This design was run with a modified .lib file in place of the original IHP SG13G2 PDK's. Gate delays, capacitances and power were changed (see the excerpt below), so these are not the results of the original IHP SG13G2. The PDK's .lef, .gds and wire RC files are unchanged.

--- src/rtl/ddr3_vpi_wr_arbiter.sv ---
// Write-side arbiter: per-channel burst requests share one DDR write master; addresses are {channel, frame, offset}.
// One burst in flight at a time; o_ddr_req holds until i_ddr_ack; a watchdog aborts stalled bursts.
module ddr3_vpi_wr_arbiter #(
    parameter int CHN_BITS    = 2,
    parameter int FRM_BITS    = 2,
    parameter int ADDR_WIDTH  = 27,
    parameter int LEN_WIDTH   = 12,
    parameter int TIMEOUT_CYC = 4095
) (
    input  logic                               i_ddr_clk,
    input  logic                               i_rst_n,
    input  logic                               i_soft_rst,
    input  logic [(2**CHN_BITS)-1:0]           i_chn_req,
    input  logic [(2**CHN_BITS)-1:0]           i_chn_vs,
    input  logic [(2**CHN_BITS)*LEN_WIDTH-1:0] i_chn_len,
    input  logic                               i_arb_mode,
    input  logic                               i_ddr_ack,
    input  logic                               i_ddr_wr_done,
    output logic                               o_ddr_req,
    output logic [ADDR_WIDTH-1:0]              o_ddr_start_addr,
    output logic [LEN_WIDTH-1:0]               o_ddr_data_length,
    output logic [(2**CHN_BITS)-1:0]           o_chn_grant,
    output logic [(2**CHN_BITS)*FRM_BITS-1:0]  o_chn_frame,
    output logic [(2**CHN_BITS)-1:0]           o_req_lose,
    output logic                               o_timeout
);
    localparam int CHN_NUM   = 2**CHN_BITS;
    localparam int OFS_WIDTH = ADDR_WIDTH - CHN_BITS - FRM_BITS;
    localparam int WD_W      = $clog2(TIMEOUT_CYC + 1);

    typedef enum logic [1:0] {S_IDLE, S_ARB, S_REQ, S_WAIT} state_t;

    state_t                r_state;
    state_t                w_state_nxt;
    logic [CHN_NUM-1:0]    r_pend;
    logic [CHN_NUM-1:0]    r_defer;
    logic [FRM_BITS-1:0]   r_frame [CHN_NUM];
    logic [OFS_WIDTH-1:0]  r_ofs   [CHN_NUM];
    logic [CHN_BITS-1:0]   r_last;
    logic [WD_W-1:0]       r_wdog;
    logic                  r_ddr_req;
    logic [ADDR_WIDTH-1:0] r_addr;
    logic [LEN_WIDTH-1:0]  r_len;
    logic [CHN_NUM-1:0]    r_grant;
    logic [CHN_NUM-1:0]    r_lose;
    logic                  r_tmo;

    logic [LEN_WIDTH-1:0]  w_len [CHN_NUM];
    logic [CHN_BITS-1:0]   w_win;
    logic [CHN_BITS-1:0]   w_idx;
    logic                  w_found;
    logic                  w_in_srv;
    logic                  w_grant;
    logic                  w_ack;
    logic                  w_done;
    logic                  w_tmo;
    logic                  w_finish;

    always_comb begin
        o_chn_frame = '0;
        for (int k = 0; k < CHN_NUM; k++) begin
            w_len[k] = i_chn_len[k*LEN_WIDTH +: LEN_WIDTH];
            o_chn_frame[k*FRM_BITS +: FRM_BITS] = r_frame[k];
        end
    end

    // Loops run from farthest to nearest candidate so the nearest pending one is written last and wins.
    always_comb begin
        w_found = 1'b0;
        w_win   = '0;
        w_idx   = '0;
        if (i_arb_mode) begin
            for (int i = CHN_NUM - 1; i >= 0; i--) begin
                if (r_pend[i]) begin
                    w_found = 1'b1;
                    w_win   = CHN_BITS'(i);
                end
            end
        end else begin
            for (int i = CHN_NUM; i >= 1; i--) begin
                w_idx = r_last + CHN_BITS'(i);
                if (r_pend[w_idx]) begin
                    w_found = 1'b1;
                    w_win   = w_idx;
                end
            end
        end
    end

    assign w_in_srv = (r_state == S_REQ) || (r_state == S_WAIT);
    assign w_grant  = (r_state == S_ARB) && w_found;
    assign w_ack    = (r_state == S_REQ) && r_ddr_req && i_ddr_ack;
    assign w_done   = (r_state == S_WAIT) && i_ddr_wr_done;
    assign w_tmo    = w_in_srv && !w_done && (r_wdog == WD_W'(TIMEOUT_CYC - 1));
    assign w_finish = w_done || w_tmo;

    always_comb begin
        w_state_nxt = r_state;
        case (r_state)
            S_IDLE: if (|r_pend) w_state_nxt = S_ARB;
            S_ARB:  w_state_nxt = w_found ? S_REQ : S_IDLE;
            S_REQ: begin
                if (w_tmo)      w_state_nxt = S_IDLE;
                else if (w_ack) w_state_nxt = S_WAIT;
            end
            S_WAIT: if (w_finish) w_state_nxt = S_IDLE;
            default: w_state_nxt = S_IDLE;
        endcase
    end

    always_ff @(posedge i_ddr_clk or negedge i_rst_n) begin
        if (!i_rst_n)        r_state <= S_IDLE;
        else if (i_soft_rst) r_state <= S_IDLE;
        else                 r_state <= w_state_nxt;
    end

    always_ff @(posedge i_ddr_clk or negedge i_rst_n) begin
        if (!i_rst_n) begin
            r_pend <= '0; r_defer <= '0; r_last <= CHN_BITS'(CHN_NUM - 1); r_wdog <= '0;
            r_ddr_req <= 1'b0; r_addr <= '0; r_len <= '0; r_grant <= '0; r_lose <= '0; r_tmo <= 1'b0;
            for (int k = 0; k < CHN_NUM; k++) begin
                r_frame[k] <= '0;
                r_ofs[k]   <= '0;
            end
        end else if (i_soft_rst) begin
            r_pend <= '0; r_defer <= '0; r_last <= CHN_BITS'(CHN_NUM - 1); r_wdog <= '0;
            r_ddr_req <= 1'b0; r_addr <= '0; r_len <= '0; r_grant <= '0; r_lose <= '0; r_tmo <= 1'b0;
            for (int k = 0; k < CHN_NUM; k++) begin
                r_frame[k] <= '0;
                r_ofs[k]   <= '0;
            end
        end else begin
            r_lose    <= '0;
            r_tmo     <= w_tmo;
            r_wdog    <= w_in_srv ? r_wdog + WD_W'(1) : '0;
            r_ddr_req <= (r_state == S_REQ) && !w_ack && !w_tmo;
            for (int k = 0; k < CHN_NUM; k++) begin
                // A request landing on the grant edge re-arms pending instead of being reported lost.
                if (i_chn_req[k]) begin
                    r_pend[k] <= 1'b1;
                    if (r_pend[k] && !(w_grant && (w_win == CHN_BITS'(k))))
                        r_lose[k] <= 1'b1;
                end else if (w_grant && (w_win == CHN_BITS'(k))) begin
                    r_pend[k] <= 1'b0;
                end
                if (i_chn_vs[k]) begin
                    if (r_grant[k]) begin
                        r_defer[k] <= 1'b1;
                    end else begin
                        r_frame[k] <= r_frame[k] + FRM_BITS'(1);
                        r_ofs[k]   <= '0;
                    end
                end
            end
            if (w_grant) begin
                r_grant <= CHN_NUM'(1) << w_win;
                r_addr  <= {w_win, r_frame[w_win], r_ofs[w_win]};
                r_len   <= w_len[w_win];
                r_last  <= w_win;
            end
            if (w_finish) begin
                r_grant <= '0;
                r_wdog  <= '0;
                if (r_defer[r_last] || i_chn_vs[r_last]) begin
                    r_frame[r_last] <= r_frame[r_last] + FRM_BITS'(1);
                    r_ofs[r_last]   <= '0;
                    r_defer[r_last] <= 1'b0;
                end else if (w_done) begin
                    r_ofs[r_last] <= r_ofs[r_last] + OFS_WIDTH'(r_len);
                end
            end
        end
    end

    assign o_ddr_req         = r_ddr_req;
    assign o_ddr_start_addr  = r_addr;
    assign o_ddr_data_length = r_len;
    assign o_chn_grant       = r_grant;
    assign o_req_lose        = r_lose;
    assign o_timeout         = r_tmo;

endmodule

--- config.mk ---
export PLATFORM = ihp-sg13g2
export DESIGN_NAME = ddr3_vpi_wr_arbiter
export DESIGN_NICKNAME = d
export VERILOG_FILES = /design/src/rtl/ddr3_vpi_wr_arbiter.sv
export SDC_FILE = /design/constraint.sdc
export NUM_CORES = 1
export LEC_CHECK = 0
export BUFFER_PORTS_ARGS = -buffer_cell sg13g2_buf_2
export CAP_MARGIN = 15
export CORE_MARGIN = 20
export CORE_UTILIZATION = 47
export DETAILED_ROUTE_END_ITERATION = 12
export HOLD_SLACK_MARGIN = 0.02
export LIB_FILES = /design/modified/sg13g2_stdcell_typ_1p20V_25C.lib
export PLACE_DENSITY = 0.65
export SLEW_MARGIN = 10
export SYNTH_ARGS = -nofsm -noshare
export SYNTH_HDL_FRONTEND = slang
export SYNTH_SLANG_ARGS = --single-unit
--- constraint.sdc ---
create_clock -name i_ddr_clk -period 3.1 [get_ports i_ddr_clk]
set_input_delay 0.465 -clock i_ddr_clk [delete_from_list [all_inputs] [get_ports i_ddr_clk]]
set_output_delay 0.465 -clock i_ddr_clk [all_outputs]
set_load 0.01 [all_outputs]
--- ihp-sg13g2_excerpts/config.mk ---
# From ihp-sg13g2/config.mk (excerpt)
# A value set with ?= is a default, which the design's own settings replace.
export DONT_USE_CELLS += \
sg13g2_lgcp_1 \
sg13g2_sighold \
sg13g2_slgcp_1 \
sg13g2_dfrbp_2
export IO_PLACER_V ?= Metal2
export IO_PLACER_H ?= Metal3
export CORE_MARGIN ?= 17.5
export PLACE_DENSITY ?= 0.65
export MIN_ROUTING_LAYER    ?= Metal2
export MAX_ROUTING_LAYER    ?= Metal5
--- ihp-sg13g2_excerpts/tech.lef ---
# From ihp-sg13g2/lef/sg13g2_tech.lef (excerpt)
LAYER Metal1
  TYPE ROUTING ;
  DIRECTION HORIZONTAL ;
  PITCH 0.42 ;
  WIDTH 0.16 ;
END Metal1
LAYER Metal2
  TYPE ROUTING ;
  DIRECTION VERTICAL ;
  PITCH 0.48 ;
  WIDTH 0.20 ;
END Metal2
LAYER Metal3
  TYPE ROUTING ;
  DIRECTION HORIZONTAL ;
  PITCH 0.42 ;
  WIDTH 0.20 ;
END Metal3
LAYER Metal4
  TYPE ROUTING ;
  DIRECTION VERTICAL ;
  PITCH 0.48 ;
  WIDTH 0.20 ;
END Metal4
LAYER Metal5
  TYPE ROUTING ;
  DIRECTION HORIZONTAL ;
  PITCH 0.42 ;
  WIDTH 0.20 ;
END Metal5
# From ihp-sg13g2/lef/sg13g2_stdcell.lef (excerpt)
SITE CoreSite
  CLASS CORE ;
  SIZE 0.48 BY 3.78 ;
END CoreSite
--- ihp-sg13g2_excerpts/setRC.tcl ---
# From ihp-sg13g2/setRC.tcl (excerpt)
# Resistance in kohm and capacitance in pF, per um of wire. Final timing uses extracted values instead.
set_layer_rc -layer Metal2 -resistance 2.53519E-03 -capacitance 1.69121E-04
set_layer_rc -layer Metal3 -resistance 1.54329E-03 -capacitance 1.82832E-04
set_layer_rc -layer Metal4 -resistance 6.31424E-04 -capacitance 1.66454E-04
set_layer_rc -layer Metal5 -resistance 6.84051E-04 -capacitance 8.57431E-05
set_wire_rc -signal -resistance 2.07259E-03 -capacitance 1.73072E-04
set_wire_rc -clock -resistance 2.48603E-03 -capacitance 1.44812E-04
--- ihp-sg13g2_excerpts/modified/cells.lib ---
/* modified .lib (not the original values) */
/* Excerpt of the modified library that the flow read. Cells: for some kinds of gate, the type with
   the most instances after synthesis of the first run. It also covers part of the worst setup path
   after layout of the first run. Delay tables are given for some arcs of that path, cut to the rows
   and columns near its slews and loads. Where several tables fit an arc's edges, the slowest sets
   its delay; tables that set no delay on this path are left out. Further tables are examples, with
   their first few index points only. Everything else is left out. */
/* /design/modified/sg13g2_stdcell_typ_1p20V_25C.lib (modified) */
library (sg13g2_stdcell_typ_1p20V_25C) {
  delay_model : table_lookup;
  capacitive_load_unit (1,pf);
  leakage_power_unit : "1pW";
  time_unit : "1ns";
  voltage_unit : "1V";
  nom_voltage : 1.2;
  power_lut_template (POWER_7x7ds1) {
    variable_1 : input_transition_time;
    variable_2 : total_output_net_capacitance;
  }
  lu_table_template (TIMING_DELAY_7x7ds1) {
    variable_1 : input_net_transition;
    variable_2 : total_output_net_capacitance;
  }
  power_lut_template (passive_POWER_7x1ds1) {
    variable_1 : input_transition_time;
  }
  cell (sg13g2_a22oi_1) {
    area : 10.8486;
    cell_leakage_power : 115.258;
    pin (Y) {
      direction : "output";
      function : "!((A1*A2)+(B1*B2))";
      max_capacitance : 0.3;
      timing () {
        related_pin : "A2";
        timing_sense : negative_unate;
        timing_type : combinational;
        when : "(A1 * B1)";
        cell_fall (TIMING_DELAY_7x7ds1) {
          index_1 ("0.0186, 0.0966");
          index_2 ("0.001, 0.0234");
          values ( \
            "0.0585426, 0.173456", \
            "0.095071, 0.218628" \
          );
        }
      }
    }
    pin (A1) {
      direction : "input";
      capacitance : 0.00347604;
    }
    pin (A2) {
      direction : "input";
      capacitance : 0.00346717;
    }
    pin (B1) {
      direction : "input";
      capacitance : 0.00340241;
    }
    pin (B2) {
      direction : "input";
      capacitance : 0.00337724;
    }
  }
  cell (sg13g2_and2_1) {
    area : 9.072;
    cell_leakage_power : 116.969;
    pin (X) {
      direction : "output";
      function : "(A*B)";
      max_capacitance : 0.3;
      timing () {
        related_pin : "A";
        timing_sense : positive_unate;
        timing_type : combinational;
        cell_rise (TIMING_DELAY_7x7ds1) {
          index_1 ("0.0186, 0.0966, 0.174");
          index_2 ("0.001, 0.0234");
          values ( \
            "0.113369, 0.23099", \
            "0.168413, 0.287699", \
            "0.204535, 0.325233" \
          );
        }
      }
    }
    pin (A) {
      direction : "input";
      capacitance : 0.00345788;
    }
    pin (B) {
      direction : "input";
      capacitance : 0.00344912;
    }
  }
  cell (sg13g2_buf_1) {
    area : 7.2576;
    cell_leakage_power : 80.5314;
    pin (X) {
      direction : "output";
      function : "A";
      max_capacitance : 0.3;
      timing () {
        related_pin : "A";
        timing_sense : positive_unate;
        timing_type : combinational;
        cell_rise (TIMING_DELAY_7x7ds1) {
          index_1 ("0.0186, 0.0966, 0.174");
          index_2 ("0.001, 0.0234, 0.039, 0.0648");
          values ( \
            "0.05318, 0.123387, 0.170013, 0.246976", \
            "0.0887825, 0.159674, 0.206376, 0.283218", \
            "0.111053, 0.182734, 0.229347, 0.306319" \
          );
        }
      }
    }
    pin (A) {
      direction : "input";
      capacitance : 0.002535;
    }
  }
  cell (sg13g2_dfrbpq_1) {
    area : 48.9888;
    cell_leakage_power : 495.201;
    pin (Q) {
      direction : "output";
      function : "IQ";
      max_capacitance : 0.3;
      timing () {
        related_pin : "CLK";
        timing_sense : non_unate;
        timing_type : rising_edge;
        cell_rise (TIMING_DELAY_7x7ds1) {
          index_1 ("0.0186, 0.0966");
          index_2 ("0.001, 0.0234, 0.039");
          values ( \
            "0.159438, 0.225987, 0.270169", \
            "0.197761, 0.264896, 0.309197" \
          );
        }
      }
    }
    pin (CLK) {
      direction : "input";
      capacitance : 0.00285277;
      internal_power () {
        rise_power (passive_POWER_7x1ds1) {
          index_1 ("0.0186, 0.0966");
          values ( \
            "0.0113782, 0.0109803" \
          );
        }
      }
    }
    pin (D) {
      direction : "input";
      capacitance : 0.00146221;
    }
    pin (RESET_B) {
      direction : "input";
      capacitance : 0.00523926;
    }
    ff (IQ,IQN) {
      clear : "RESET_B'";
      clocked_on : "CLK";
      next_state : "D";
    }
  }
  cell (sg13g2_inv_1) {
    area : 5.4432;
    cell_leakage_power : 80.0141;
    pin (Y) {
      direction : "output";
      function : "!(A)";
      max_capacitance : 0.3;
      timing () {
        related_pin : "A";
        timing_sense : negative_unate;
        timing_type : combinational;
        cell_rise (TIMING_DELAY_7x7ds1) {
          index_1 ("0.0186, 0.0966");
          index_2 ("0.001, 0.0234, 0.039");
          values ( \
            "0.0248833, 0.102725, 0.155046", \
            "0.0481984, 0.154129, 0.208534" \
          );
        }
      }
    }
    pin (A) {
      direction : "input";
      capacitance : 0.00275275;
    }
  }
  cell (sg13g2_mux4_1) {
    area : 38.1024;
    cell_leakage_power : 590.518;
    pin (X) {
      direction : "output";
      function : "(A0*(!S0*!S1))+(A1*(S0*!S1))+(A2*(!S0*S1))+(A3*(S0*S1))";
      max_capacitance : 0.3;
      timing () {
        related_pin : "S0";
        timing_sense : negative_unate;
        timing_type : combinational;
        when : "(A2 * !A3 * S1)";
        cell_fall (TIMING_DELAY_7x7ds1) {
          index_1 ("0.0966, 0.174, 0.3294");
          index_2 ("0.0234, 0.039");
          values ( \
            "0.315231, 0.355565", \
            "0.3404, 0.380296", \
            "0.377372, 0.417106" \
          );
        }
      }
      internal_power () {
        related_pin : "S1";
        rise_power (POWER_7x7ds1) {
          index_1 ("0.0186, 0.0966, 0.174");
          index_2 ("0.001, 0.0234, 0.039");
          values ( \
            "0.00706465, 0.00734889, 0.0073923", \
            "0.00734338, 0.00768766, 0.00771027", \
            "0.00760173, 0.00786212, 0.00793052" \
          );
        }
      }
    }
    pin (A0) {
      direction : "input";
      capacitance : 0.00275458;
    }
    pin (A1) {
      direction : "input";
      capacitance : 0.00273214;
    }
    pin (A2) {
      direction : "input";
      capacitance : 0.00275324;
    }
    pin (A3) {
      direction : "input";
      capacitance : 0.00281438;
    }
    pin (S0) {
      direction : "input";
      capacitance : 0.00816629;
    }
    pin (S1) {
      direction : "input";
      capacitance : 0.00496787;
    }
  }
  cell (sg13g2_nand2_1) {
    area : 7.2576;
    cell_leakage_power : 56.0595;
    pin (Y) {
      direction : "output";
      function : "!(A*B)";
      max_capacitance : 0.3;
      internal_power () {
        related_pin : "B";
        rise_power (POWER_7x7ds1) {
          index_1 ("0.0186, 0.0966, 0.174");
          index_2 ("0.001, 0.0234, 0.039");
          values ( \
            "0.00218669, 0.00235208, 0.00232441", \
            "0.00201568, 0.00219948, 0.00220531", \
            "0.0021461, 0.00213035, 0.00217195" \
          );
        }
      }
    }
    pin (A) {
      direction : "input";
      capacitance : 0.00291479;
    }
    pin (B) {
      direction : "input";
      capacitance : 0.0030079;
    }
  }
  cell (sg13g2_nand4_1) {
    area : 10.8864;
    pin (Y) {
      direction : "output";
      function : "!(A*B*C*D)";
      max_capacitance : 0.3;
      timing () {
        related_pin : "D";
        timing_sense : negative_unate;
        timing_type : combinational;
        cell_rise (TIMING_DELAY_7x7ds1) {
          index_1 ("0.0966, 0.174");
          index_2 ("0.001, 0.0234");
          values ( \
            "0.105422, 0.224573", \
            "0.136588, 0.281433" \
          );
        }
      }
    }
    pin (A) {
      direction : "input";
      capacitance : 0.00289974;
    }
    pin (B) {
      direction : "input";
      capacitance : 0.00304044;
    }
    pin (C) {
      direction : "input";
      capacitance : 0.00305936;
    }
    pin (D) {
      direction : "input";
      capacitance : 0.00302933;
    }
  }
  cell (sg13g2_nor2_1) {
    area : 7.2576;
    cell_leakage_power : 56.388;
    pin (Y) {
      direction : "output";
      function : "!(A+B)";
      max_capacitance : 0.3;
    }
    pin (A) {
      direction : "input";
      capacitance : 0.0031319;
    }
    pin (B) {
      direction : "input";
      capacitance : 0.00300663;
    }
  }
  cell (sg13g2_nor3_2) {
    area : 16.3296;
    pin (Y) {
      direction : "output";
      function : "!(A+B+C)";
      max_capacitance : 0.6;
      timing () {
        related_pin : "A";
        timing_sense : negative_unate;
        timing_type : combinational;
        cell_rise (TIMING_DELAY_7x7ds1) {
          index_1 ("0.0966, 0.174, 0.3294");
          index_2 ("0.001, 0.0468");
          values ( \
            "0.0996349, 0.316965", \
            "0.115264, 0.339788", \
            "0.13496, 0.380943" \
          );
        }
      }
    }
    pin (A) {
      direction : "input";
      capacitance : 0.00593248;
    }
    pin (B) {
      direction : "input";
      capacitance : 0.00592435;
    }
    pin (C) {
      direction : "input";
      capacitance : 0.00573901;
    }
  }
  cell (sg13g2_o21ai_1) {
    area : 9.072;
    cell_leakage_power : 122.841;
    pin (Y) {
      direction : "output";
      function : "!((A1+A2)*B1)";
      max_capacitance : 0.3;
      timing () {
        related_pin : "A2";
        timing_sense : negative_unate;
        timing_type : combinational;
        cell_rise (TIMING_DELAY_7x7ds1) {
          index_1 ("0.0966, 0.174");
          index_2 ("0.001, 0.0234, 0.039");
          values ( \
            "0.123935, 0.355309, 0.5072", \
            "0.153044, 0.404381, 0.556889" \
          );
        }
      }
    }
    pin (A1) {
      direction : "input";
      capacitance : 0.00364127;
    }
    pin (A2) {
      direction : "input";
      capacitance : 0.00360785;
    }
    pin (B1) {
      direction : "input";
      capacitance : 0.0034664;
    }
  }
  cell (sg13g2_or2_1) {
    area : 9.072;
    cell_leakage_power : 103.406;
    pin (X) {
      direction : "output";
      function : "(A+B)";
      max_capacitance : 0.3;
      timing () {
        related_pin : "A";
        timing_sense : positive_unate;
        timing_type : combinational;
        cell_rise (TIMING_DELAY_7x7ds1) {
          index_1 ("0.0186, 0.0966");
          index_2 ("0.001, 0.0234");
          values ( \
            "0.0930051, 0.201863", \
            "0.154325, 0.264046" \
          );
        }
      }
    }
    pin (A) {
      direction : "input";
      capacitance : 0.00244406;
    }
    pin (B) {
      direction : "input";
      capacitance : 0.00227415;
    }
  }
  cell (sg13g2_xnor2_1) {
    area : 14.5152;
    cell_leakage_power : 118.808;
    pin (Y) {
      direction : "output";
      function : "!(A^B)";
      max_capacitance : 0.3;
    }
    pin (A) {
      direction : "input";
      capacitance : 0.00618397;
    }
    pin (B) {
      direction : "input";
      capacitance : 0.00559714;
    }
  }
  cell (sg13g2_xor2_1) {
    area : 14.5152;
    pin (X) {
      direction : "output";
      function : "(A^B)";
      max_capacitance : 0.3;
      timing () {
        related_pin : "B";
        timing_sense : positive_unate;
        timing_type : combinational;
        when : "!A";
        cell_rise (TIMING_DELAY_7x7ds1) {
          index_1 ("0.0966, 0.174");
          index_2 ("0.001, 0.0234");
          values ( \
            "0.128473, 0.286572", \
            "0.154236, 0.312427" \
          );
        }
      }
    }
    pin (A) {
      direction : "input";
      capacitance : 0.0063198;
    }
    pin (B) {
      direction : "input";
      capacitance : 0.00564917;
    }
  }
}
# results with the modified .lib
Cells and area after synthesis of the first run, for the excerpt's cell types

Cells by type:

| cell             | count | total area (um^2) |
|---|---|---|
| dfrbpq_1         | 173   | 8475.1 |
| nand2_1          | 110   | 798.3 |
| o21ai_1          | 88    | 798.3 |
| nor2_1           | 70    | 508.0 |
| mux4_1           | 62    | 2362.3 |
| a22oi_1          | 58    | 629.2 |
| inv_1            | 57    | 310.3 |
| buf_1            | 55    | 399.2 |
| xnor2_1          | 36    | 522.5 |
| and2_1           | 25    | 226.8 |
| xor2_1           | 19    | 275.8 |
| or2_1            | 7     | 63.5 |
| nand4_1          | 5     | 54.4 |
| nor3_2           | 2     | 32.7 |
| other types (21) | 202   | 2161.0 |
| all cells        | 969   | 17617.4 |

Cell delays on the worst setup path of the routed design of the first run

With extracted wires. A load is pins plus wire; the timer also models wire resistance, so a delay can differ from the table's value at that load.

Kind: register -> register
Launch clock arrival: 0.4262 ns

Arcs:

| cell     | timing arc | edge in and out | input wire delay (ns) | input transition (ns) | fanout | output load (pF) | arc delay (ns) | output arrival (ns) |
|---|---|---|---|---|---|---|---|---|
| dfrbpq_1 | CLK->Q     | rise->rise      | 0.0000                | 0.0310                | 3      | 0.0164           | 0.2112         | 0.6374 |
| buf_1    | A->X       | rise->rise      | 0.0002                | 0.0760                | 6      | 0.0541           | 0.2411         | 0.8786 |
| mux4_1   | S0->X      | rise->fall      | 0.0013                | 0.2403                | 7      | 0.0313           | 0.3762         | 1.2561 |
| o21ai_1  | A2->Y      | fall->rise      | 0.0003                | 0.1230                | 1      | 0.0045           | 0.1707         | 1.4271 |
| a21oi_1  | A2->Y      | rise->fall      | 0.0000                | 0.1340                | 4      | 0.0198           | 0.2101         | 1.6373 |
| nand4_1  | D->Y       | fall->rise      | 0.0004                | 0.1682                | 1      | 0.0036           | 0.1511         | 1.7888 |
| buf_1    | A->X       | rise->rise      | 0.0000                | 0.1053                | 3      | 0.0197           | 0.1502         | 1.9390 |
| a22oi_1  | A2->Y      | rise->fall      | 0.0005                | 0.0948                | 1      | 0.0079           | 0.1320         | 2.0716 |
| nor3_2   | A->Y       | fall->rise      | 0.0001                | 0.1378                | 4      | 0.0255           | 0.2258         | 2.2974 |
| buf_4    | A->X       | rise->rise      | 0.0006                | 0.2083                | 8      | 0.0533           | 0.2101         | 2.5082 |
| nand3b_1 | A_N->Y     | rise->rise      | 0.0010                | 0.0782                | 1      | 0.0071           | 0.1532         | 2.6624 |
| xor2_1   | B->X       | rise->rise      | 0.0001                | 0.1023                | 4      | 0.0189           | 0.2568         | 2.9192 |
| o21ai_1  | A1->Y      | rise->fall      | 0.0002                | 0.2177                | 1      | 0.0026           | 0.1476         | 3.0670 |

Arrival time: 3.0670 ns
Data required time: 3.3878 ns
Path slack: 0.3208 ns

# results with the modified .lib
==> results of run 1 <==
==> area by class of cell <==
| type | count | area (sq um) |
|---|---|---|
| multi-input cells | 665 | 8180 |
| repair buffers | 246 | 2040 |
| clock buffers | 62 | 1620 |
| fillers | 1927 | 15900 |
| inverters | 57 | 310 |
| flip-flops and latches | 173 | 8480 |
==> metal layers <==
metal / part of all wire (%) / wire length, microns / global-route usage, %
Metal4: 3.3 / 1290 / 0.248
Metal3: 49 / 18900 / 16.4
Metal2: 48 / 18600 / 21.7
Metal5: 0.12 / 47 / 0.0316
==> how the worst min path moves through the flow <==
stage,start,to,slack [ns],depth (start not counted)
after floorplan,r_defer[1],r_defer[1],0.28,2
after global placement,r_defer[3],r_defer[3],0.29,2
after detailed placement,r_defer[1],r_defer[1],0.30,2
after CTS,i_chn_req[0],r_pend[0],0.20,3
after global routing,i_chn_req[1],r_pend[1],0.17,3
final,i_chn_req[0],r_pend[0],0.22,3
==> flip-flops by register name, indices dropped and copies added, names as in the netlist <==
| name | cells |
|---|---|
| r_wdog | 12 |
| r_last | 2 |
| o_ddr_start_addr | 27 |
| r_defer | 4 |
| o_ddr_req | 1 |
| r_state | 2 |
| o_timeout | 1 |
| o_req_lose | 4 |
| o_chn_grant | 4 |
| o_ddr_data_length | 12 |
| r_ofs | 92 |
| r_pend | 4 |
| o_chn_frame | 8 |
==> cell usage after synthesis, types with 20 or more instances <==
library cell  number
and2_1            25
nor2_1            70
o21ai_1           88
nand2_1          110
inv_1             57
nand3_1           22
dfrbpq_1         173
a21o_1            22
a22oi_1           58
buf_1             55
xnor2_1           36
nor2b_1           20
a21oi_1           54
mux4_1            62
nor3_1            25
==> worst max-delay path: cells and delay by family, from the launching register on <==
kind / cells / cell delay, ns
XOR/XNOR: 1 / 0.26
multiplexers: 1 / 0.38
buffers and inverters: 3 / 0.60
flip-flops: 1 / 0.21
AO/OA/AOI/OAI: 4 / 0.66
AND/OR/NAND/NOR: 3 / 0.53
==> placed cells by master (no fill, tap or decap), types with 5 or more instances in the layout <==
| cell | instances |
|---|---|
| a21o_1 | 22 |
| a21oi_1 | 54 |
| a22oi_1 | 58 |
| and2_1 | 25 |
| buf_1 | 115 |
| buf_16 | 16 |
| buf_2 | 140 |
| buf_8 | 33 |
| dfrbpq_1 | 173 |
| inv_1 | 57 |
| mux2_1 | 5 |
| mux4_1 | 62 |
| nand2_1 | 110 |
| nand2b_1 | 9 |
| nand3_1 | 22 |
| nand4_1 | 5 |
| nor2_1 | 70 |
| nor2b_1 | 20 |
| nor3_1 | 25 |
| o21ai_1 | 88 |
| or2_1 | 7 |
| xnor2_1 | 36 |
| xor2_1 | 19 |
==> stage by stage <==
stage	worst slack (ns)	instances	util [%]	total power (uW)	hold slack (ns)
2_1_floorplan	0.791	969	-	3760	0.284
4_1_cts	0.350	1203	56.4	6590	0.202
6_report	0.321	1203	56.4	6580	0.220
5_1_grt	0.116	1203	56.4	6760	0.172
3_5_place_dp	0.346	1141	52.0	3990	0.297
3_3_place_gp	0.331	1141	52.0	3990	0.294
==> power by group <==
group	switching [uW]	internal, uW
Combinational	351	379
Clock	771	1840
Sequential	48.8	3190
Total	1170	5410
==> kinds of logic after synthesis <==
family	synth area share, %
AOI/OAI and AO/OA	13.0
xor gates and xnor gates	4.53
buffers and inverters	5.45
DFF	48.1
muxes	13.9
and+or+nand+nor	15.0
==> flow_metrics.tcl, run 1 <==
set metrics [dict create \
    status "complete, but fails checks" \
    violations "fanout limit" \
    num_vias 7961 \
    grt-ovfl-total 0 \
    synth-seq-cells 173 \
    placement.io_buffers 118 \
    hold_buffers 0 \
    r2r_end "r_ofs[61]" \
    numCtsBuffers 49 \
    place_congestion 0.562 \
    totalWireLength_microns 38800 \
    drv_fanout 1 \
    grt_pass1_wl_microns 59700 \
    p_leak_uw 0.788 \
    end_kind "flop" \
    regToRegSetupSlack_ns 0.32 \
    hold_viol 0 \
    max-cap-violations 0 \
    slowest_delay_ns 0.38 \
    slew_headroom_pct 79.9 \
    antenna_cells_inserted 0 \
    dr.pass1.iters 5 \
    rows 50 \
    ys_seq_area_share_pct 48.1 \
    syn_nets 1031 \
    synth.largest_area_cell "dfrbpq_1" \
    cts.path.max_buffers 3 \
    ys_types 35 \
    cts_setup_buffers 0 \
    dp_hpwl_microns 29800 \
    antenna_found_initial 0 \
    cts_resized 0 \
    worstPathCellList "buf_1, mux4_1, o21ai_1, a21oi_1, nand4_1, buf_1, a22oi_1, nor3_2, buf_4, nand3b_1, xor2_1, o21ai_1" \
    cpMaxStageDelayCell "mux4_1" \
    rsz0062_at_grt "no" \
    ys.flop_type "dfrbpq_1" \
    cp.arrival_ns 3.07 \
    crit_type "flop to flop" \
    viasPerCell 6.62 \
    place_area_sq_um 19000 \
    syn2layout_area_growth_pct 17.1 \
    grt_util_all_layers_pct 9.45 \
    skew_ns 0.0138 \
    ios 119 \
    critPathLaunchType "flop" \
    nets 1254 \
    fin_area_sq_um 20600 \
    fin_crit_ns 2.78 \
    core_area_sq_um 36600 \
    dieHeight_microns 234 \
    worst_pin_slew_ns 0.503 \
    grt_max_degree 17 \
    yosys.area.top_type_share_pct 48.1 \
    syn-mean-instance-area_sq_um 18.2 \
    required_ns 3.39 \
    nWellTaps 0 \
    syn-cell-area_sq_um 17600 \
    holdCritPathClass "input pin to flop" \
    fmax_mhz 360 \
    crit_end "r_ofs[61]" \
    drc 0 \
    syn_inst 969 \
    drtIter0Drc 446 \
    cts_tree "built" \
    fp.dieArea_sq_um 54600 \
    clk_pin_slew_ns 0.03 \
    cts.sinks 173 \
    wl_per_cell_microns 32.3 \
    cp_max_fo 8 \
    htreeDepth 5 \
    slew_violations 0 \
    ys.warnings.count 1 \
    insertion_delay_ns 0.43 \
    initial_core_util_pct 48.2 \
    p_per_area_nw_per_um2 319 \
    fin_crit_sh_pct 89.7 \
    detail-route-antenna-nets 0 \
    synth_area_leaders "dfrbpq_1 (48%), mux4_1 (13%), nand2_1 (4.5%)" \
    cp-startpoint "r_last[0]" \
    r2r_start "r_last[0]" \
    tns_ns 0 \
    die_x_microns 234 \
    setup_viol 0 \
    root_buffer "buf_8" \
    drive_gt1_share_pct 17.0 \
    vdd_drop_max_mv 5.65 \
    worst-r2r-cell-count 12 \
    grt_pass1_vias 8290 \
]
Note: power is estimated with default switching activity, not from simulation.
==> run 2: changes to the inputs <==
REMOVE_ABC_BUFFERS = 1   (was not set)
# results with the modified .lib
==> run 2 against run 1 <==
The run still ends with fanout limit unresolved; via count grew 0.13%; sequential cell count is the same; combinational power is essentially flat; sequential power is essentially flat; critical path type unchanged; non-clock buffer count shrank 8; core utilization is essentially flat; clock skew shrank 0.0072 ns; largest power group unchanged; register-to-register slack lost 0.095 ns; final cell count shrank 0.67%; fmax shrank 3.3%.
==> flow_metrics.tcl, run 2 (synthesis gave the netlist of run 1 again) <==
set metrics [dict create \
    status "complete, but fails checks" \
    violations "fanout limit" \
    rows 50 \
    die_x_microns 234 \
    layout_commonest_cell "dfrbpq_1" \
    end_kind "flop" \
    wl_per_cell_microns 32.4 \
    drv_fanout 1 \
    slew_violations 0 \
    fp.dieArea_sq_um 54600 \
    p_per_area_nw_per_um2 319 \
    p_leak_uw 0.783 \
    drtIter0Drc 397 \
    hold_viol 0 \
    rsz0062_at_grt "no" \
    vdd_drop_max_mv 3.96 \
    grt_util_all_layers_pct 9.35 \
    fin_area_sq_um 20600 \
    cts_tree "built" \
    switching_share_pct 17.8 \
    nets 1246 \
    total_power_uw 6580 \
    grt-ovfl-total 0 \
    ios 119 \
    min_to "r_pend[3]" \
    root_buffer "buf_8" \
    max-cap-violations 0 \
    fin_crit_ns 2.87 \
    r2r_start "r_last[0]" \
    grt_max_degree 17 \
    worst-r2r-cell-count 11 \
    regToRegSetupSlack_ns 0.23 \
    cts_setup_buffers 0 \
    p_switching_uw 1170 \
    totalWireLength_microns 38800 \
    viasPerCell 6.67 \
    fin_crit_sh_pct 92.7 \
    drc 0 \
    antenna_found_initial 0 \
    nWellTaps 0 \
    insertion_delay_ns 0.42 \
    tns_ns 0 \
    dr.pass1.iters 4 \
    internal_power_uw 5410 \
    numCtsBuffers 49 \
    crit_type "flop to flop" \
    syn2layout_area_growth_pct 17.2 \
    cts_resized 0 \
    seq_power_share_pct 49.2 \
    dp_hpwl_microns 29700 \
    largest_reg_flops 92 \
    clkPwrFrac_pct 39.7 \
    fill_cells 1957 \
    multi_input_area_sq_um 8180 \
    top_register "r_ofs" \
    grt_pass1_wl_microns 59700 \
    setup_viol 0 \
    htreeDepth 5 \
    placement.io_buffers 118 \
    cp_max_fo 8 \
    dieHeight_microns 234 \
    fmax_mhz 348 \
    min_path_cells 2 \
    mostFrequentLayoutCells "dfrbpq_1 (173), buf_2 (144), nand2_1 (110)" \
    drive_gt1_share_pct 17.7 \
    initial_core_util_pct 48.2 \
    detail-route-antenna-nets 0 \
    holdCritPathClass "input pin to flop" \
    cts.path.max_buffers 3 \
    slew_headroom_pct 71.2 \
    core_area_sq_um 36600 \
    combPwrFrac_pct 11.1 \
    cp.arrival_ns 3.16 \
    skew_ns 0.00663 \
    grt_pass1_vias 8337 \
    r2r_end "r_ofs[15]" \
    required_ns 3.39 \
    clk_pin_slew_ns 0.03 \
    cts.sinks 173 \
    worst_pin_slew_ns 0.722 \
    critPathLaunchType "flop" \
    seq_area_sq_um 8480 \
    place_congestion 0.540 \
    antenna_cells_inserted 0 \
    hp-start "i_soft_rst" \
    num_vias 7971 \
    place_area_sq_um 19000 \
    hold_buffers 0 \
]
-- run 2: cell count changes in the layout (fill, tap and decap cells not counted) --
cell,delta
buf_1,-15
buf_2,+4
buf_8,+4
buf_4,-1
-- run 2: area by class of cell --
class / instances / area share [%]
Multi-Input combinational cell: 665 / 39.6
Timing Repair Buffer: 238 / 9.94
Clock buffer: 62 / 7.86
Inverter: 57 / 1.50
Sequential cell: 173 / 41.1
-- run 2: how the worst max path moves through the flow --
stage               endpoint  cells after the start      start
6_report           r_ofs[15]                     11  r_last[0]
5_1_grt            r_ofs[15]                     11  r_last[1]
4_1_cts            r_ofs[38]                     11  r_last[1]
3_5_place_dp       r_ofs[38]                     11  r_last[1]
3_3_place_gp       r_ofs[38]                     11  r_last[1]
2_1_floorplan  o_req_lose[1]                      3  r_pend[3]
-- run 2: worst max-delay path: stages (launching register included) --
cell and delay [ns]:
dfrbpq_1 0.25, buf_4 0.21, mux4_1 0.32, xnor2_1 0.20
nor3_1 0.10, a221oi_1 0.32, a22oi_1 0.20, nor3_2 0.39
buf_2 0.21, nand3b_1 0.14, xor2_1 0.25, o21ai_1 0.15
-- run 2: power groups by stage --
stage / registers [uW] / logic (uW) / clock network, uW
floorplan: 3290 / 501 / 0
global placement: 3270 / 720 / 0
detailed placement: 3270 / 722 / 0
CTS: 3240 / 727 / 2620
global route: 3250 / 774 / 2730
finish: 3240 / 727 / 2610
-- run 2: per-stage QoR --
stage	worst slack (ns)	util (%)	hold WS, ns	std cells
2_1_floorplan	-1.22	-	0.283	895
3_3_place_gp	0.324	52.0	0.298	1133
3_5_place_dp	0.264	52.0	0.299	1133
4_1_cts	0.255	56.5	0.197	1195
5_1_grt	0.00663	56.5	0.201	1195
6_report	0.225	56.5	0.223	1195
-- run 2: layer usage --
metal | vias up | track usage [%] | wire length, microns
Metal3 | 149 | 15.4 | 18000
Metal4 | 0 | 0.0721 | 849
Metal1 | 4057 | - | -
Metal2 | 3765 | 22.7 | 19900
Metal5 | - | 0 | 0
==> run 3: changes to the inputs <==
CORE_UTILIZATION = 59   (was 47)
PLACE_DENSITY = 0.79   (was 0.65)
# results with the modified .lib
==> run 3 against run 2 <==
The run still ends with fanout limit unresolved; clock power about the same; die area decreased by 17%; final cell count decreased by 0.25%; final area shrank 0.31%; sequential cell count unchanged; worst hold slack better by 0.013 ns; first-iteration DRC count is 8.8% higher; sequential power hardly changed; clock-buffer cell count unchanged; core utilization rose by 14 points; non-clock buffer count down 3; critical path type unchanged; highest routed layer is now Metal5.
==> flow_metrics.tcl, run 3 (synthesis gave the netlist of run 1 again) <==
set metrics [dict create \
    cts_tree "built" \
    rows 45 \
    p_switching_uw 1170 \
    drtIter0Drc 432 \
    place_congestion 0.549 \
    antenna_found_initial 0 \
    layout.cells.non_filler 1192 \
    seq_power_share_pct 49.3 \
    crit_family "simple AND/OR/NAND/NOR gates" \
    viasPerCell 6.96 \
    dieHeight_microns 213 \
    grt_max_degree 17 \
    syn2layout_area_growth_pct 16.8 \
    worst-r2r-cell-count 12 \
    place_area_sq_um 18900 \
    drt-metal2-wl_microns 19500 \
    placement.io_buffers 118 \
    dpl_worst_slack_ns 0.216 \
    final_util_pct 70.2 \
    fin_crit_sh_pct 93.9 \
    hold_viol 0 \
    clkPwrFrac_pct 39.7 \
    numCtsBuffers 49 \
    combPwrFrac_pct 11.0 \
    rsz0062_at_grt "no" \
    core_area_sq_um 29300 \
    top_register "r_ofs" \
    cts.path.max_buffers 3 \
    cp_max_fo 8 \
    max-cap-violations 0 \
    fin_area_sq_um 20600 \
    cts.sinks 173 \
    clk_pin_slew_ns 0.03 \
    grt_pass1_wl_microns 58900 \
    seq_area_sq_um 8480 \
    dp_hpwl_microns 28900 \
    grt_util_all_layers_pct 11.2 \
    detail-route-antenna-nets 0 \
    status "complete, but fails checks" \
    hold_buffers 0 \
    required_ns 3.40 \
    slew_violations 0 \
    dr_wl_metal3_microns 16900 \
    largest_reg_flops 92 \
    num_vias 8297 \
    multi_input_area_sq_um 8190 \
    ios 119 \
    crit_type "flop to flop" \
    setup_viol 0 \
    min_path_cells 3 \
    fin_crit_ns 2.91 \
    wl_per_cell_microns 32.1 \
    dr.pass1.iters 5 \
    post-place-cells 1126 \
    grt_pass1_vias 8204 \
    grt-ovfl-total 0 \
    fmax_mhz 344 \
    total_power_uw 6570 \
    layout_setup_ws_ns 0.189 \
    antenna_cells_inserted 0 \
    nets 1243 \
    fill_cells 1299 \
    insertion_delay_ns 0.42 \
    nWellTaps 0 \
    mostFrequentLayoutCells "dfrbpq_1 (173), buf_2 (143), nand2_1 (110)" \
    initial_core_util_pct 60.1 \
    worst_pin_slew_ns 0.640 \
    holdCritPathClass "input pin to flop" \
    drv_fanout 1 \
    path_common_cell "buf_1" \
    root_buffer "buf_8" \
    worstPathCellList "buf_1, buf_1, inv_1, nor3_1, nor3_1, a21oi_1, nand2_1, a21oi_1, and2_1, buf_1, and2_1, a21o_1" \
    skew_ns 0.00689 \
    internal_power_uw 5410 \
    totalWireLength_microns 38300 \
    dr_wl_metal4_microns 1840 \
    htreeDepth 5 \
    die_x_microns 213 \
    fp.dieArea_sq_um 45300 \
    end_kind "flop" \
    cpMaxStageDelayCell "a21oi_1" \
    crit_cells 12 \
    cp.arrival_ns 3.21 \
    violations "fanout limit" \
    p_leak_uw 0.505 \
    slew_headroom_pct 74.5 \
    p_per_area_nw_per_um2 319 \
    layout_commonest_cell "dfrbpq_1" \
    drc 0 \
    switching_share_pct 17.7 \
    drive_gt1_share_pct 17.7 \
    vdd_drop_max_mv 4.18 \
    path_buf_inv 4 \
    slowest_delay_ns 0.37 \
    critPathLaunchType "flop" \
]
## run 3: changes by cell type in the layout (fill, tap and decap cells not counted)
| cell | previous run | this run |
|---|---|---|
| and2_1 | 25 | 23 |
| buf_2 | 144 | 143 |
| buf_8 | 37 | 33 |
| buf_4 | 3 | 6 |
| and2_2 | 0 | 2 |
| buf_1 | 100 | 99 |
## run 3: stage by stage
stage | setup TNS [ns] | hold WS [ns]
2_1_floorplan | -40.64 | 0.283
3_3_place_gp | 0 | 0.296
3_5_place_dp | 0 | 0.299
4_1_cts | 0 | 0.216
5_1_grt | 0 | 0.214
6_report | 0 | 0.235
## run 3: path summary, 6_finish.rpt
path	start	endpoint	slack (ns)
setup / recovery	r_last[1]	r_ofs[80]	0.19
hold / removal	i_chn_req[2]	r_pend[2]	0.24
setup reg to reg	r_last[1]	r_ofs[80]	0.19
hold reg to reg	r_defer[0]	r_defer[0]	0.31
max in group asynchronous	i_rst_n	r_ofs[41]	1.90
min in group asynchronous	i_rst_n	r_ofs[11]	0.34
## run 3: worst register-to-register path, stage by stage (launching register included)
cell      delay [ns]
dfrbpq_1        0.34
buf_1           0.17
buf_1           0.18
inv_1           0.12
nor3_1          0.13
nor3_1          0.07
a21oi_1         0.23
nand2_1         0.28
a21oi_1         0.37
and2_1          0.30
buf_1           0.25
and2_1          0.26
a21o_1          0.10
## run 3: area by class of cell
class,instances,share of cell area (%)
clock buffers,62,7.88
repair buffers,235,9.64
multi-input cells,665,39.8
inverters,57,1.51
flip-flops and latches,173,41.2
## run 3: power by group through the flow
| stage | combinational [uW] | clock, uW | sequential [uW] |
|---|---|---|---|
| global route | 761 | 2720 | 3250 |
| global placement | 702 | 0 | 3270 |
| detailed placement | 710 | 0 | 3270 |
| finish | 722 | 2610 | 3240 |
| CTS | 715 | 2620 | 3240 |
| floorplan | 501 | 0 | 3290 |
## run 3: metal layers
layer,part of all wire [%],track usage (%),up-vias
Metal1,-,-,4053
Metal2,51,28.5,3922
Metal3,44,17.3,311
Metal4,4.8,0.247,11
Metal5,0.30,0.0695,-
## run 3: repair_timing
action	in CTS	in global routing
setup buffers	0	4
setup endpoints to repair	0	23
gates resized for setup	0	2
